$ cat src/rtl/pe_array_ctrl.sv
// -----------------------------------------------------------------------------
// pe_array_ctrl
//   Sequencer for a K x K array of PE cells (pixel DFF + weight DFF + multiplier).
//   For each layer pass it clears the PE weight registers and loads K*K weights.
//   It then streams a raster-order feature map through the array. It drives the
//   shared 4:1 pixel-mux select and flags every cycle in which the adder-tree
//   output carries the products of a complete window.
//
//   Optional feature: define PE_CTRL_PERF_EN to add the stall_cnt output, a
//   saturating count of STREAM cycles with px_valid low.
//
// Parameters
//   K_MAX     largest kernel side accepted on cfg_k
//   DIM_W     width of image dimensions and row/col counters
//   PIPE_LAT  cycles from pixel handshake to product valid (>= 1)
//
// Ports
//   CLK, RST     clock; synchronous active-high reset
//   start        begin a pass (IDLE only); cfg_k/cfg_w/cfg_h latched then
//   abort        synchronous return to IDLE, overrides everything but RST
//   cfg_k/w/h    kernel side, image width, image height
//   busy         high in every state except IDLE
//   done         1-cycle pulse at end of pass
//   cfg_err      1-cycle pulse, cycle after a start with an unusable config
//   pe_rst_w     clears all PE weight registers
//   w_ld, w_idx  weight-load strobe and row-major PE index
//   px_valid     feature pixel available
//   px_ready     pixel accepted (STREAM only)
//   pe_sel       PE mux: 0 HOLD, 1 SHIFT, 2 LOAD, 3 WRAP
//   win_valid    complete window at adder-tree output
//   win_row/col  output coordinates of that window
//   stall_cnt    (PE_CTRL_PERF_EN only) STREAM cycles with px_valid low
// -----------------------------------------------------------------------------
module pe_array_ctrl #(
   parameter int unsigned K_MAX    = 5,
   parameter int unsigned DIM_W    = 7,
   parameter int unsigned PIPE_LAT = 1
) (
   input  logic             CLK,
   input  logic             RST,
   input  logic             start,
   input  logic             abort,
   input  logic [2:0]       cfg_k,
   input  logic [DIM_W-1:0] cfg_w,
   input  logic [DIM_W-1:0] cfg_h,
   output logic             busy,
   output logic             done,
   output logic             cfg_err,
   output logic             pe_rst_w,
   output logic             w_ld,
   output logic [4:0]       w_idx,
   input  logic             px_valid,
   output logic             px_ready,
   output logic [1:0]       pe_sel,
   output logic             win_valid,
   output logic [DIM_W-1:0] win_row,
`ifdef PE_CTRL_PERF_EN
   output logic [DIM_W-1:0] win_col,
   output logic [15:0]      stall_cnt
`else
   output logic [DIM_W-1:0] win_col
`endif
);

   localparam logic [1:0] SEL_HOLD  = 2'd0;
   localparam logic [1:0] SEL_SHIFT = 2'd1;
   localparam logic [1:0] SEL_LOAD  = 2'd2;
   localparam logic [1:0] SEL_WRAP  = 2'd3;

   localparam int unsigned DCW = (PIPE_LAT > 1) ? $clog2(PIPE_LAT + 1) : 1;

   typedef enum logic [2:0] {
      StIdle,
      StWclr,
      StWload,
      StStream,
      StDrain,
      StDone
   } state_t;

   state_t state, state_next;

   // Latched configuration for the running pass
   logic [2:0]       k_reg;
   logic [DIM_W-1:0] w_reg;
   logic [DIM_W-1:0] h_reg;

   // Raster position of the next pixel to be accepted
   logic [DIM_W-1:0] row;
   logic [DIM_W-1:0] col;

   logic [4:0]       widx;
   logic [DCW-1:0]   drain_cnt;
   logic             cfg_err_reg;

   // Window-flag delay line, aligned with the PE/multiplier pipeline
   logic             dly_v   [PIPE_LAT];
   logic [DIM_W-1:0] dly_row [PIPE_LAT];
   logic [DIM_W-1:0] dly_col [PIPE_LAT];

`ifdef PE_CTRL_PERF_EN
   logic [15:0]      stall_reg;
`endif

   // ---------------------------------------------------------------------------
   // Configuration check and derived values
   // ---------------------------------------------------------------------------
   logic [DIM_W-1:0] k_in_ext;
   logic [DIM_W-1:0] k_reg_ext;
   logic [DIM_W-1:0] k_m1;
   logic [5:0]       kk;
   logic             cfg_ok;
   logic             accept;
   logic             hs;
   logic             last_col;
   logic             last_px;
   logic             win_ok;
   logic             wload_end;
   logic             drain_end;

   always_comb begin
      k_in_ext  = DIM_W'(cfg_k);
      k_reg_ext = DIM_W'(k_reg);
      k_m1      = k_reg_ext - DIM_W'(1);
      kk        = 6'(k_reg) * 6'(k_reg);
      cfg_ok    = (cfg_k != 3'd0) && (cfg_k <= 3'(K_MAX)) &&
                  (k_in_ext <= cfg_w) && (k_in_ext <= cfg_h);
      // abort wins over a simultaneous start
      accept    = (state == StIdle) && start && cfg_ok && !abort;
      hs        = (state == StStream) && px_valid;
      last_col  = (col == w_reg - DIM_W'(1));
      last_px   = hs && last_col && (row == h_reg - DIM_W'(1));
      win_ok    = (row >= k_m1) && (col >= k_m1);
      wload_end = ({1'b0, widx} == kk - 6'd1);
      drain_end = (drain_cnt == DCW'(PIPE_LAT - 1));
   end

   // ---------------------------------------------------------------------------
   // FSM: state register
   // ---------------------------------------------------------------------------
   always_ff @(posedge CLK) begin
      if (RST) begin
         state <= StIdle;
      end else begin
         state <= state_next;
      end
   end

   // ---------------------------------------------------------------------------
   // FSM: next-state logic
   // ---------------------------------------------------------------------------
   always_comb begin
      state_next = state;
      unique case (state)
         StIdle:   if (accept) state_next = StWclr;
         StWclr:   state_next = StWload;
         StWload:  if (wload_end) state_next = StStream;
         StStream: if (last_px) state_next = StDrain;
         StDrain:  if (drain_end) state_next = StDone;
         StDone:   state_next = StIdle;
         default:  state_next = StIdle;
      endcase
      if (abort) begin
         state_next = StIdle;
      end
   end

   // ---------------------------------------------------------------------------
   // FSM: outputs
   // ---------------------------------------------------------------------------
   always_comb begin
      busy      = (state != StIdle);
      done      = (state == StDone);
      pe_rst_w  = (state == StWclr);
      w_ld      = (state == StWload);
      w_idx     = (state == StWload) ? widx : 5'd0;
      px_ready  = (state == StStream);
      cfg_err   = cfg_err_reg;
      pe_sel    = SEL_HOLD;
      if (hs) begin
         if (col != '0) begin
            pe_sel = SEL_SHIFT;
         end else if (row == '0) begin
            pe_sel = SEL_LOAD;
         end else begin
            pe_sel = SEL_WRAP;
         end
      end
      win_valid = dly_v[PIPE_LAT-1];
      win_row   = dly_row[PIPE_LAT-1];
      win_col   = dly_col[PIPE_LAT-1];
`ifdef PE_CTRL_PERF_EN
      stall_cnt = stall_reg;
`endif
   end

   // ---------------------------------------------------------------------------
   // Datapath: config latch, counters, window delay line
   // ---------------------------------------------------------------------------
   always_ff @(posedge CLK) begin
      if (RST || abort) begin
         k_reg       <= '0;
         w_reg       <= '0;
         h_reg       <= '0;
         row         <= '0;
         col         <= '0;
         widx        <= '0;
         drain_cnt   <= '0;
         cfg_err_reg <= 1'b0;
         for (int unsigned i = 0; i < PIPE_LAT; i++) begin
            dly_v[i]   <= 1'b0;
            dly_row[i] <= '0;
            dly_col[i] <= '0;
         end
`ifdef PE_CTRL_PERF_EN
         stall_reg   <= '0;
`endif
      end else begin
         cfg_err_reg <= (state == StIdle) && start && !cfg_ok;

         if (accept) begin
            k_reg     <= cfg_k;
            w_reg     <= cfg_w;
            h_reg     <= cfg_h;
            row       <= '0;
            col       <= '0;
            widx      <= '0;
            drain_cnt <= '0;
`ifdef PE_CTRL_PERF_EN
            stall_reg <= '0;
`endif
         end

         if (state == StWload) begin
            widx <= wload_end ? 5'd0 : widx + 5'd1;
         end

         if (hs) begin
            if (last_col) begin
               col <= '0;
               row <= row + DIM_W'(1);
            end else begin
               col <= col + DIM_W'(1);
            end
         end

         if (state == StDrain) begin
            drain_cnt <= drain_cnt + DCW'(1);
         end

         // Stage 0 captures the handshake; bubbles travel down as zeros
         dly_v[0]   <= hs && win_ok;
         dly_row[0] <= (hs && win_ok) ? row - k_m1 : '0;
         dly_col[0] <= (hs && win_ok) ? col - k_m1 : '0;
         for (int unsigned i = 1; i < PIPE_LAT; i++) begin
            dly_v[i]   <= dly_v[i-1];
            dly_row[i] <= dly_row[i-1];
            dly_col[i] <= dly_col[i-1];
         end

`ifdef PE_CTRL_PERF_EN
         if ((state == StStream) && !px_valid && (stall_reg != 16'hFFFF)) begin
            stall_reg <= stall_reg + 16'd1;
         end
`endif
      end
   end

endmodule

$ cat config.mk
export PLATFORM = asap7
export DESIGN_NAME = pe_array_ctrl
export DESIGN_NICKNAME = d
export VERILOG_FILES = /design/src/rtl/pe_array_ctrl.sv
export SDC_FILE = /design/constraint.sdc
export NUM_CORES = 1
export LEC_CHECK = 0
export BUFFER_PORTS_ARGS = -buffer_cell BUFx2_ASAP7_75t_R
export CAP_MARGIN = 5
export CORE_UTILIZATION = 40
export CORNER = BC
export DETAILED_ROUTE_END_ITERATION = 8
export GPL_ROUTABILITY_DRIVEN = 0
export HOLD_SLACK_MARGIN = 3.0
export SLEW_MARGIN = 20
export SYNTH_ARGS = -nofsm -noshare
export SYNTH_HDL_FRONTEND = slang
export SYNTH_SLANG_ARGS = --single-unit
$ cat constraint.sdc
# times in ps, capacitances in fF
create_clock -name CLK -period 330 [get_ports CLK]
set_input_delay 33 -clock CLK [delete_from_list [all_inputs] [get_ports CLK]]
set_output_delay 33 -clock CLK [all_outputs]
set_load 2 [all_outputs]
==> results of run 1 <==
==> layer usage <==
metal  up-vias  track usage, %
M4          30           1.499
M5           0           2.319
M6           0               0
M3         118           12.79
M2        1831           14.10
M7           -               0
M1        1458               -
==> cell usage in the layout (no fill, tap or decap), drive strengths merged, types with 13 or more instances in the layout <==
cell type,Yosys,final
OA211,26,26
NAND2,28,28
NOR2,23,23
AO21,20,20
BUF,24,67
OA21,14,14
OR3,13,13
AND2,20,20
AND3,30,30
XNOR2,21,21
INV,61,61
DFFHQN,56,56
==> metrics by stage <==
stage                     total power [W]  hold slack [ps]  setup WS [ps]
after floorplan                 0.0003513            32.55          32.09
after global placement          0.0003639            45.95          30.56
after detailed placement        0.0003644            45.80          29.43
after CTS                       0.0005279            5.761          30.04
after global routing            0.0005388            3.546          19.59
final                           0.0005248            4.975          29.17
==> power groups by stage <==
stage          registers (W)  logic (W)  clock network (W)
2_1_floorplan       0.000275  0.0000767                  0
3_3_place_gp        0.000276  0.0000881                  0
3_5_place_dp        0.000276  0.0000886                  0
4_1_cts             0.000265  0.0000891           0.000174
5_1_grt             0.000266  0.0000934           0.000180
6_report            0.000265  0.0000886           0.000171
==> what timing repair did <==
action                    4_1_cts  5_1_grt
setup buffers                   0        0
hold buffers                    1        0
hold endpoints to repair        1        0
==> cell families (layout without fill, tap and decap cells) <==
| group | Yosys count | after routing | synth area share [%] |
|---|---|---|---|
| and+or+nand+nor | 152 | 152 | 28.27 |
| DFF | 56 | 56 | 31.79 |
| xor gates and xnor gates | 32 | 32 | 9.991 |
| buffers and inverters | 85 | 128 | 9.055 |
| adders and majority gates | 6 | 6 | 2.384 |
| AOI/OAI and AO/OA | 84 | 84 | 18.51 |
==> worst max-delay path: stages, from the launching register on <==
cell and delay (ps):
DFFHQNx1 58, XOR2x2 37, FAx1 20, FAx1 34, INVx1 17, OR4x1 28, OA21x2 17, OR4x1 26
AO21x1 18, BUFx3 24, AOI21x1 12
==> how the worst max path moves through the flow <==
stage	start	end	slack, ps	depth (start not counted)
2_1_floorplan	k_reg[0]$_SDFFE_PP0P_	dly_row[0][0]$_SDFF_PP0_	32	11
3_3_place_gp	k_reg[0]$_SDFFE_PP0P_	dly_row[0][0]$_SDFF_PP0_	31	10
3_5_place_dp	k_reg[0]$_SDFFE_PP0P_	dly_row[0][0]$_SDFF_PP0_	29	10
4_1_cts	k_reg[0]$_SDFFE_PP0P_	dly_row[0][0]$_SDFF_PP0_	30	10
5_1_grt	k_reg[0]$_SDFFE_PP0P_	dly_col[0][2]$_SDFF_PP0_	20	10
6_report	k_reg[0]$_SDFFE_PP0P_	dly_row[0][0]$_SDFF_PP0_	29	10
==> cell type report <==
class	count	area, µm²
Sequential cell	56	16.33
Clock buffer	8	1.137
Timing Repair Buffer	59	4.432
Multi-Input combinational cell	274	30.38
Inverter	61	2.668
Fill cell	647	67.59
Tap cell	82	2.391
==> metrics.md, run 1 <==
| Metric | Value |
|---|---|
| Status | `finished clean` |
| Buffers on Ports | `49` |
| Yosys reg bits | `56` |
| Worst Max-Slew Pin Slew | `approximately 120 ps` |
| Core area | `124.9 µm²` |
| Netlist cell types | `34` |
| Crit path kind | `register to register` |
| Primary FF master, synth | `DFFHQNx1` |
| # rows | `41` |
| Commonest cells post-synth | `61 x INVx1, 56 x DFFHQNx1, 30 x AND3x1` |
| Cell count after synthesis | `a little over 400` |
| Internal | `0.0003933 W` |
| H-tree level count | `2` |
| Vias in the first global route | `3247` |
| Crit path required time | `367 ps` |
| Fin Setup TNS | `0 ps` |
| Gr usage total | `6.291%` |
| Hold WC Path Type | `primary input to register` |
| Final period util | `91.16%` |
| Setup crit end kind | `register` |
| Share of layout cells above drive strength 1 | `37.12%` |
| R2r setup slk | `29 ps` |
| Area delta synth->final | `11.64%` |
| Seq pwr share | `50.5%` |
| Syn Nets | `around 440` |
| Sw frac | `25.05%` |
| Slew Limit Fails | `0` |
| Combinational power share | `16.9%` |
| Clock skew | `4.487 ps` |
| Initial Util | `41.11%` |
| Post-synth top area cell | `DFFHQNx1` |
| CTS clk-pin slew, worst paths | `26 ps` |
| Routed vias | `3437` |
| Die width | `13.33 µm` |
| Post-layout util | `45.90%` |
| Reg2reg start | `k_reg[0]$_SDFFE_PP0P_` |
| Vias per cell | `6.365` |
| ANT nets after route | `0` |
| DIE AREA | `about 180 µm²` |
| Root Buffer | `BUFx4` |
| I/O pin cnt | `50` |
| Worst Hold Path EP | `h_reg[4]$_SDFFE_PP0P_` |
| Seq/Total Area, Yosys | `31.79%` |
| Max FO, Critical Path | `11` |
| Hold Startpoint | `cfg_h[4]` |
| Max Used Layer | `M5` |
| Hold depth | `2` |
| Final #Nets | `about 490` |
| DR WL/cell | `1.646 µm` |
| Clock sink total | `56` |
| Ys async rst share | `0%` |
| Final setup violation count | `0` |
| TritonCTS buffer count | `5` |
| Lkg Pwr | `37.82 nW` |
| DR WL M4 | `50 µm` |
| Cell Area, Synth | `51.37 µm²` |
| Drt pass-1 iters | `3` |
| Clock Path Buffers | `2` |
| M2 Wirelength | `between 300 and 400 µm` |
| Die Y | `13.33 µm` |
| M3 WL | `438 µm` |
| Clk pwr share | `between 30% and 40%` |
| Initial DRC Count | `65` |
| RSZ-0062 raised after global routing | `no` |
| Top-count cell post-synth | `INVx1` |
| Placed Area | `roughly 56 µm²` |
| Hpwl dp | `just over 700 µm` |
| Finished Layout Cells | `540` |
| Yosys Warn Count | `1` |
| Max Freq | `~3300 MHz` |
| Period minus WS final | `300.8 ps` |
| Clock Latency Late Sink | `47 ps` |
| CTS tree | `done` |
| Top cell type's share of synthesized area | `31.79%` |
| Congestion Overflow GR | `0` |
| CP Launch Type | `register` |
| Synth top area cells | `DFFHQNx1 32%, XNOR2x2 6.6%, OA211x2 5.9%` |
| Largest net degree at the start of global routing | `30` |
| Drt drc | `0` |
| Max Cap Viol | `0` |
| NetSw | `0.0001314 W` |
| Final Hold Vio Count | `0` |
| Placed cell count | `531` |
| CP Data Arrival Time | `between 300 and 400 ps` |
| Mean Syn Cell Area | `0.1238 µm²` |
| # resized after CTS | `0` |
| Global-route wire length before repair | `1478 µm` |
| Total power per unit cell area | `9152 nW/µm²` |
| Worst IR drop on VDD | `roughly 4600 µV` |
| ANT cells | `0` |
| Worst r2r path cells | `10` |
| Design area | `57.34 µm²` |
| RR Endpoint | `dly_row[0][0]$_SDFF_PP0_` |
| Slew HR | `slightly above 60%` |
| Post-Route WL | `889 µm` |
(Power assumes the default switching activity.)
==> run 2: changes to the inputs <==
--- a/config.mk
+++ b/config.mk
@@ -6,12 +6,11 @@
 export NUM_CORES = 1
 export LEC_CHECK = 0
 export BUFFER_PORTS_ARGS = -buffer_cell BUFx2_ASAP7_75t_R
-export CAP_MARGIN = 5
-export CORE_UTILIZATION = 40
+export CORE_UTILIZATION = 35
 export CORNER = BC
 export DETAILED_ROUTE_END_ITERATION = 8
 export GPL_ROUTABILITY_DRIVEN = 0
-export HOLD_SLACK_MARGIN = 3.0
+export HOLD_SLACK_MARGIN = 10.0
 export SLEW_MARGIN = 20
 export SYNTH_ARGS = -nofsm -noshare
 export SYNTH_HDL_FRONTEND = slang
==> metrics.md, run 2 (same netlist as run 1, synthesis figures left out) <==
| Metric | Value |
|---|---|
| I/O pin cnt | `50 (unchanged)` |
| Worst Max-Slew Pin Slew | `123.0 ps (about the same)` |
| Vias per cell | `6.250 (was 6.365)` |
| Clock Path Buffers | `2 (unchanged)` |
| # rows | `44 (was 41)` |
| Post-Route WL | `910 µm (was 889 µm)` |
| Gr usage total | `5.781% (was 6.291%)` |
| Core area | `143.1 µm² (was 124.9 µm²)` |
| RSZ-0062 raised after global routing | `no (unchanged)` |
| ANT cells | `0 (unchanged)` |
| Worst r2r path cells | `10 (unchanged)` |
| ANT nets after route | `0 (unchanged)` |
| Post-CTS setup buffers | `0 (unchanged)` |
| DIE AREA | `199.2 µm² (was 177.7 µm²)` |
| Post-layout util | `41.18% (was 45.90%)` |
| TritonCTS buffer count | `5 (unchanged)` |
| Worst IR drop on VDD | `2970 µV (was 4633 µV)` |
| CTS clk-pin slew, worst paths | `25 ps (was 26 ps)` |
| Hold WC Path Type | `primary input to register (unchanged)` |
| Routed vias | `3494 (was 3437)` |
| Die Y | `14.11 µm (was 13.33 µm)` |
| Clock sink total | `56 (unchanged)` |
| Status | `finished clean (unchanged)` |
| H-tree level count | `2 (unchanged)` |
| Max Cap Viol | `0 (unchanged)` |
| R2r setup slk | `29 ps (about the same)` |
| Vias in the first global route | `3285 (was 3247)` |
| Initial Util | `35.90% (was 41.11%)` |
| Global-route wire length before repair | `1500 µm (was 1478 µm)` |
| Total Power | `0.0005728 W (was 0.0005248 W)` |
| Hpwl dp | `722.5 µm (was 719.2 µm)` |
| Final period util | `91.34% (was 91.16%)` |
| Most common cell after layout, fill and taps aside | `BUFx2 (was INVx1)` |
| Drt pass-1 iters | `2 (was 3)` |
| Hold depth | `3 (was 2)` |
| Largest net degree at the start of global routing | `30 (unchanged)` |
| Slew HR | `61.58% (was 61.57%)` |
| Period minus WS final | `301.4 ps (was 300.8 ps)` |
| Root Buffer | `BUFx4 (unchanged)` |
| DR WL/cell | `1.628 µm (was 1.646 µm)` |
| Clock Latency Late Sink | `47 ps (about the same)` |
| Crit path kind | `register to register (unchanged)` |
| CP Launch Type | `register (unchanged)` |
| Drt drc | `0 (unchanged)` |
| Lkg Pwr | `38.94 nW (was 37.82 nW)` |
| Max Freq | `3318 MHz (was 3324 MHz)` |
| CP Data Arrival Time | `340 ps (was 338 ps)` |
| Congestion Overflow GR | `0 (unchanged)` |
| Design area | `58.92 µm² (was 57.34 µm²)` |
| Setup crit end kind | `register (unchanged)` |
| Initial DRC Count | `101 (was 65)` |
| Placed Area | `56.37 µm² (was 56.13 µm²)` |
| Clock skew | `3.832 ps (was 4.487 ps)` |
| CTS tree | `done (unchanged)` |
| Fin Setup TNS | `0 ps (unchanged)` |
| Area delta synth->final | `14.70% (was 11.64%)` |
| Final setup violation count | `0 (unchanged)` |
| # resized after CTS | `0 (unchanged)` |
| Final #Nets | `498 (was 485)` |
| Slew Limit Fails | `0 (unchanged)` |
| Crit path required time | `369 ps (was 367 ps)` |
| Leading cell types in the layout, fill and taps excluded | `63 x BUFx2, 61 x INVx1, 56 x DFFHQNx1 (was 61 x INVx1, 56 x DFFHQNx1, 51 x BUFx2)` |
| Die width | `14.11 µm (was 13.33 µm)` |
| Final Hold Vio Count | `0 (unchanged)` |
| Max FO, Critical Path | `11 (unchanged)` |
| Buffers on Ports | `49 (unchanged)` |
| Total power per unit cell area | `9722 nW/µm² (was 9152 nW/µm²)` |
| Share of layout cells above drive strength 1 | `38.85% (was 37.12%)` |
==> run 2: cell count changes in the layout (fill, tap and decap cells not counted), sizes merged <==
cell / change
INV: +1
BUF: +12
==> run 2: path summary, 6_finish.rpt <==
| check | start | end |
|---|---|---|
| max | k_reg[1]$_SDFFE_PP0P_ | dly_row[0][0]$_SDFF_PP0_ |
| max reg2reg | k_reg[1]$_SDFFE_PP0P_ | dly_row[0][0]$_SDFF_PP0_ |
| min reg2reg | row[0]$_SDFF_PP0_ | dly_row[0][0]$_SDFF_PP0_ |
| min | cfg_h[1] | h_reg[1]$_SDFFE_PP0P_ |
==> run 2: routing by layer <==
layer | vias up | wire [µm] | global-route usage (%)
M4 | 24 | 63 | 1.902
M7 | - | 0 | 0
M6 | 0 | 0 | 0
M1 | 1483 | - | -
M2 | 1853 | 399 | 13.61
M5 | 0 | 27 | 1.542
M3 | 134 | 420 | 11.12
==> run 2: repair_timing <==
| item | CTS | global route |
|---|---|---|
| endpoints found under the hold margin | 13 | 0 |
| hold buffers | 14 | 0 |
| endpoints found under the setup margin | 0 | 0 |
==> run 2: power by group <==
group | switching (W) | internal, W | total, W
Clock | 0.0000941 | 0.000121 | 0.000215
Combinational | 0.0000436 | 0.0000488 | 0.0000925
Sequential | 0.00000557 | 0.000259 | 0.000265
==> run 2: worst max-delay path: stages, from the launching register on <==
cell and delay [ps]:
DFFHQNx1 57, XOR2x2 38, FAx1 20, FAx1 34, INVx1 18, OR4x1 28, OA21x2 17, OR4x1 26
AO21x1 19, BUFx3 24, AOI21x1 12
==> run 2: final cells by class <==
class                   count  area (µm²)
fillers                   708       84.14
multi-input cells         274       30.38
flip-flops and latches     56       16.33
repair buffers             72       5.438
inverters                  61       2.668
well taps                  88       2.566
clock buffers               7       1.385
clock inverters             1      0.1458
==> run 2: per-stage QoR <==
step                      cells  hold WS, ps  setup slack, ps
after global placement      537        45.76            33.14
final                       559        16.62            28.57
after CTS                   559        15.84            29.09
after floorplan             415        32.55            32.09
after global routing        559        15.13            18.76
after detailed placement    537        46.16            29.38
==> run 3: changes to the inputs <==
--- a/config.mk
+++ b/config.mk
@@ -8,9 +8,11 @@
 export BUFFER_PORTS_ARGS = -buffer_cell BUFx2_ASAP7_75t_R
 export CORE_UTILIZATION = 35
 export CORNER = BC
+export CTS_CLUSTER_SIZE = 8
 export DETAILED_ROUTE_END_ITERATION = 8
 export GPL_ROUTABILITY_DRIVEN = 0
 export HOLD_SLACK_MARGIN = 10.0
+export PLACE_DENSITY = 0.56
 export SLEW_MARGIN = 20
 export SYNTH_ARGS = -nofsm -noshare
 export SYNTH_HDL_FRONTEND = slang
==> constraint.sdc (replaced) <==
# times in ps, capacitances in fF
create_clock -name CLK -period 365 [get_ports CLK]
set_input_delay 36.5 -clock CLK [delete_from_list [all_inputs] [get_ports CLK]]
set_output_delay 36.5 -clock CLK [all_outputs]
set_load 2 [all_outputs]
==> metrics.md, run 3 (same netlist as run 1, synthesis figures left out) <==
| Metric | Value |
|---|---|
| Status | `finished clean (unchanged)` |
| CTS clk-pin slew, worst paths | `24 ps (was 25 ps)` |
| DR WL/cell | `1.680 µm (was 1.628 µm)` |
| TritonCTS buffer count | `5 (unchanged)` |
| Post-CTS setup buffers | `0 (unchanged)` |
| Hpwl dp | `732.2 µm (was 722.5 µm)` |
| Hold WC Path Type | `primary input to register (unchanged)` |
| Max Cap Viol | `0 (unchanged)` |
| M3 WL | `450 µm (was 420 µm)` |
| Share of layout cells above drive strength 1 | `38.06% (was 38.85%)` |
| Fillers | `736 (was 708)` |
| Clock sink total | `56 (unchanged)` |
| Post-Route WL | `929 µm (was 910 µm)` |
| NetSw | `0.0001251 W (was 0.0001433 W)` |
| Worst Hold Slack | `12.80 ps (was 16.62 ps)` |
| Final period util | `85.28% (was 91.34%)` |
| DR WL M4 | `47 µm (was 63 µm)` |
| Register Area | `16.33 µm² (unchanged)` |
| Buffers on Ports | `49 (unchanged)` |
| Clock Path Buffers | `2 (unchanged)` |
| Clock skew | `3.484 ps (was 3.832 ps)` |
| Sw frac | `26.97% (was 25.01%)` |
| Largest net degree at the start of global routing | `30 (unchanged)` |
| Clk pwr share | `30.5% (was 37.6%)` |
| ANT nets after route | `0 (unchanged)` |
| Vias per cell | `6.298 (was 6.250)` |
| Fin Setup TNS | `0 ps (unchanged)` |
| I/O pin cnt | `50 (unchanged)` |
| Max FO, Critical Path | `11 (unchanged)` |
| Congestion Overflow GR | `0 (unchanged)` |
| Worst Max-Slew Pin Slew | `124.0 ps (was 123.0 ps)` |
| RSZ-0062 raised after global routing | `no (unchanged)` |
| CP Launch Type | `register (unchanged)` |
| Combinational power share | `17.7% (was 16.1%)` |
| Setup crit end kind | `register (unchanged)` |
| Initial Util | `35.90% (unchanged)` |
| Internal | `0.0003387 W (was 0.0004295 W)` |
| ANT cells | `0 (unchanged)` |
| Reg2reg start | `k_reg[0]$_SDFFE_PP0P_ (was k_reg[1]$_SDFFE_PP0P_)` |
| Final setup violation count | `0 (unchanged)` |
| Final Hold Vio Count | `0 (unchanged)` |
| Routed vias | `3483 (was 3494)` |
| Multi-input gate area | `30.38 µm² (unchanged)` |
| Crit path required time | `404 ps (was 369 ps)` |
| Drt drc | `0 (unchanged)` |
| CP Data Arrival Time | `350 ps (was 340 ps)` |
| DIE AREA | `199.2 µm² (unchanged)` |
| Slew HR | `61.26% (was 61.58%)` |
| Area delta synth->final | `12.55% (was 14.70%)` |
| Leading cell types in the layout, fill and taps excluded | `61 x INVx1, 61 x BUFx2, 56 x DFFHQNx1 (was 63 x BUFx2, 61 x INVx1, 56 x DFFHQNx1)` |
| Vias in the first global route | `3408 (was 3285)` |
| Period minus WS final | `311.3 ps (was 301.4 ps)` |
| Initial DRC Count | `95 (was 101)` |
| Final #Nets | `492 (was 498)` |
| M2 Wirelength | `399 µm (unchanged)` |
| H-tree level count | `2 (unchanged)` |
| Worst Setup SP | `k_reg[0]$_SDFFE_PP0P_ (was k_reg[1]$_SDFFE_PP0P_)` |
| # rows | `44 (unchanged)` |
| CTS tree | `done (unchanged)` |
| Root Buffer | `BUFx4 (unchanged)` |
| Max Used Layer | `M5 (unchanged)` |
| Seq pwr share | `51.7% (was 46.3%)` |
| Crit path kind | `register to register (unchanged)` |
| Drt pass-1 iters | `3 (was 2)` |
| Lkg Pwr | `37.57 nW (was 38.94 nW)` |
| Clock Latency Late Sink | `47 ps (about the same)` |
| Slew Limit Fails | `0 (unchanged)` |
| Max Freq | `3213 MHz (was 3318 MHz)` |
| Gr usage total | `5.979% (was 5.781%)` |
| Worst IR drop on VDD | `2194 µV (was 2970 µV)` |
| Total power per unit cell area | `8025 nW/µm² (was 9722 nW/µm²)` |
| Global-route wire length before repair | `1545 µm (was 1500 µm)` |
| Core area | `143.1 µm² (unchanged)` |
| Die Y | `14.11 µm (unchanged)` |
| Hold Startpoint | `cfg_w[1] (was cfg_h[1])` |
| Die width | `14.11 µm (unchanged)` |
[run 3: cell types whose count changed in the layout (fill, tap and decap cells not counted), sizes merged]
cell  change
BUF       -6
[run 3: path summary, 6_finish.rpt]
path                         endpoint  slack (ps)  cells after the start
max          dly_row[0][0]$_SDFF_PP0_          54                     10
min             w_reg[1]$_SDFFE_PP0P_          13                      2
max reg2reg  dly_row[0][0]$_SDFF_PP0_          54                     10
min reg2reg      widx[3]$_SDFFE_PP0P_          53                      2
[run 3: through the flow]
step	util (%)	power, W	instances	setup slack, ps	instance area (µm²)
floorplan	-	0.0003176	415	67.09	51.37
global placement	39.12	0.0003288	533	55.27	55.96
detailed placement	39.12	0.0003293	533	53.86	55.96
CTS	40.36	0.0004670	552	53.98	57.74
global route	40.41	0.0004772	553	41.19	57.81
finish	40.41	0.0004639	553	53.72	57.81
[run 3: final cells by class]
cell class	instances	area share, %
Clock buffer	7	1.488
Inverter	61	4.615
Tap cell	88	4.439
Timing Repair Buffer	66	8.449
Multi-Input combinational cell	274	52.56
Sequential cell	56	28.25
Clock inverter	1	0.2018
[run 3: worst max-delay path: stages (launching register included)]
cell,delay [ps]
DFFHQNx1,66
XOR2x2,39
FAx1,20
FAx1,35
INVx1,17
OR4x1,28
OA21x2,17
OR4x1,25
AO21x1,18
BUFx3,24
AOI21x1,12
[run 3: layer usage]
layer | vias up | global-route usage [%]
M1 | 1470 | -
M2 | 1882 | 13.45
M3 | 102 | 11.86
M4 | 29 | 2.003
M5 | 0 | 1.774
M6 | 0 | 0
M7 | - | 0
[run 3: power by group through the flow]
stage	combinational, W	clock [W]	sequential [W]
floorplan	0.0000694	0	0.000248
global placement	0.0000794	0	0.000249
detailed placement	0.0000798	0	0.000249
global route	0.0000866	0.000150	0.000240
CTS	0.0000825	0.000145	0.000240
finish	0.0000823	0.000142	0.000240
[run 3: what timing repair did]
| action | 4_1_cts | 5_1_grt |
|---|---|---|
| hold buffers | 11 | 1 |
| gates resized for setup | 0 | 0 |
| hold endpoints to repair | 10 | 1 |
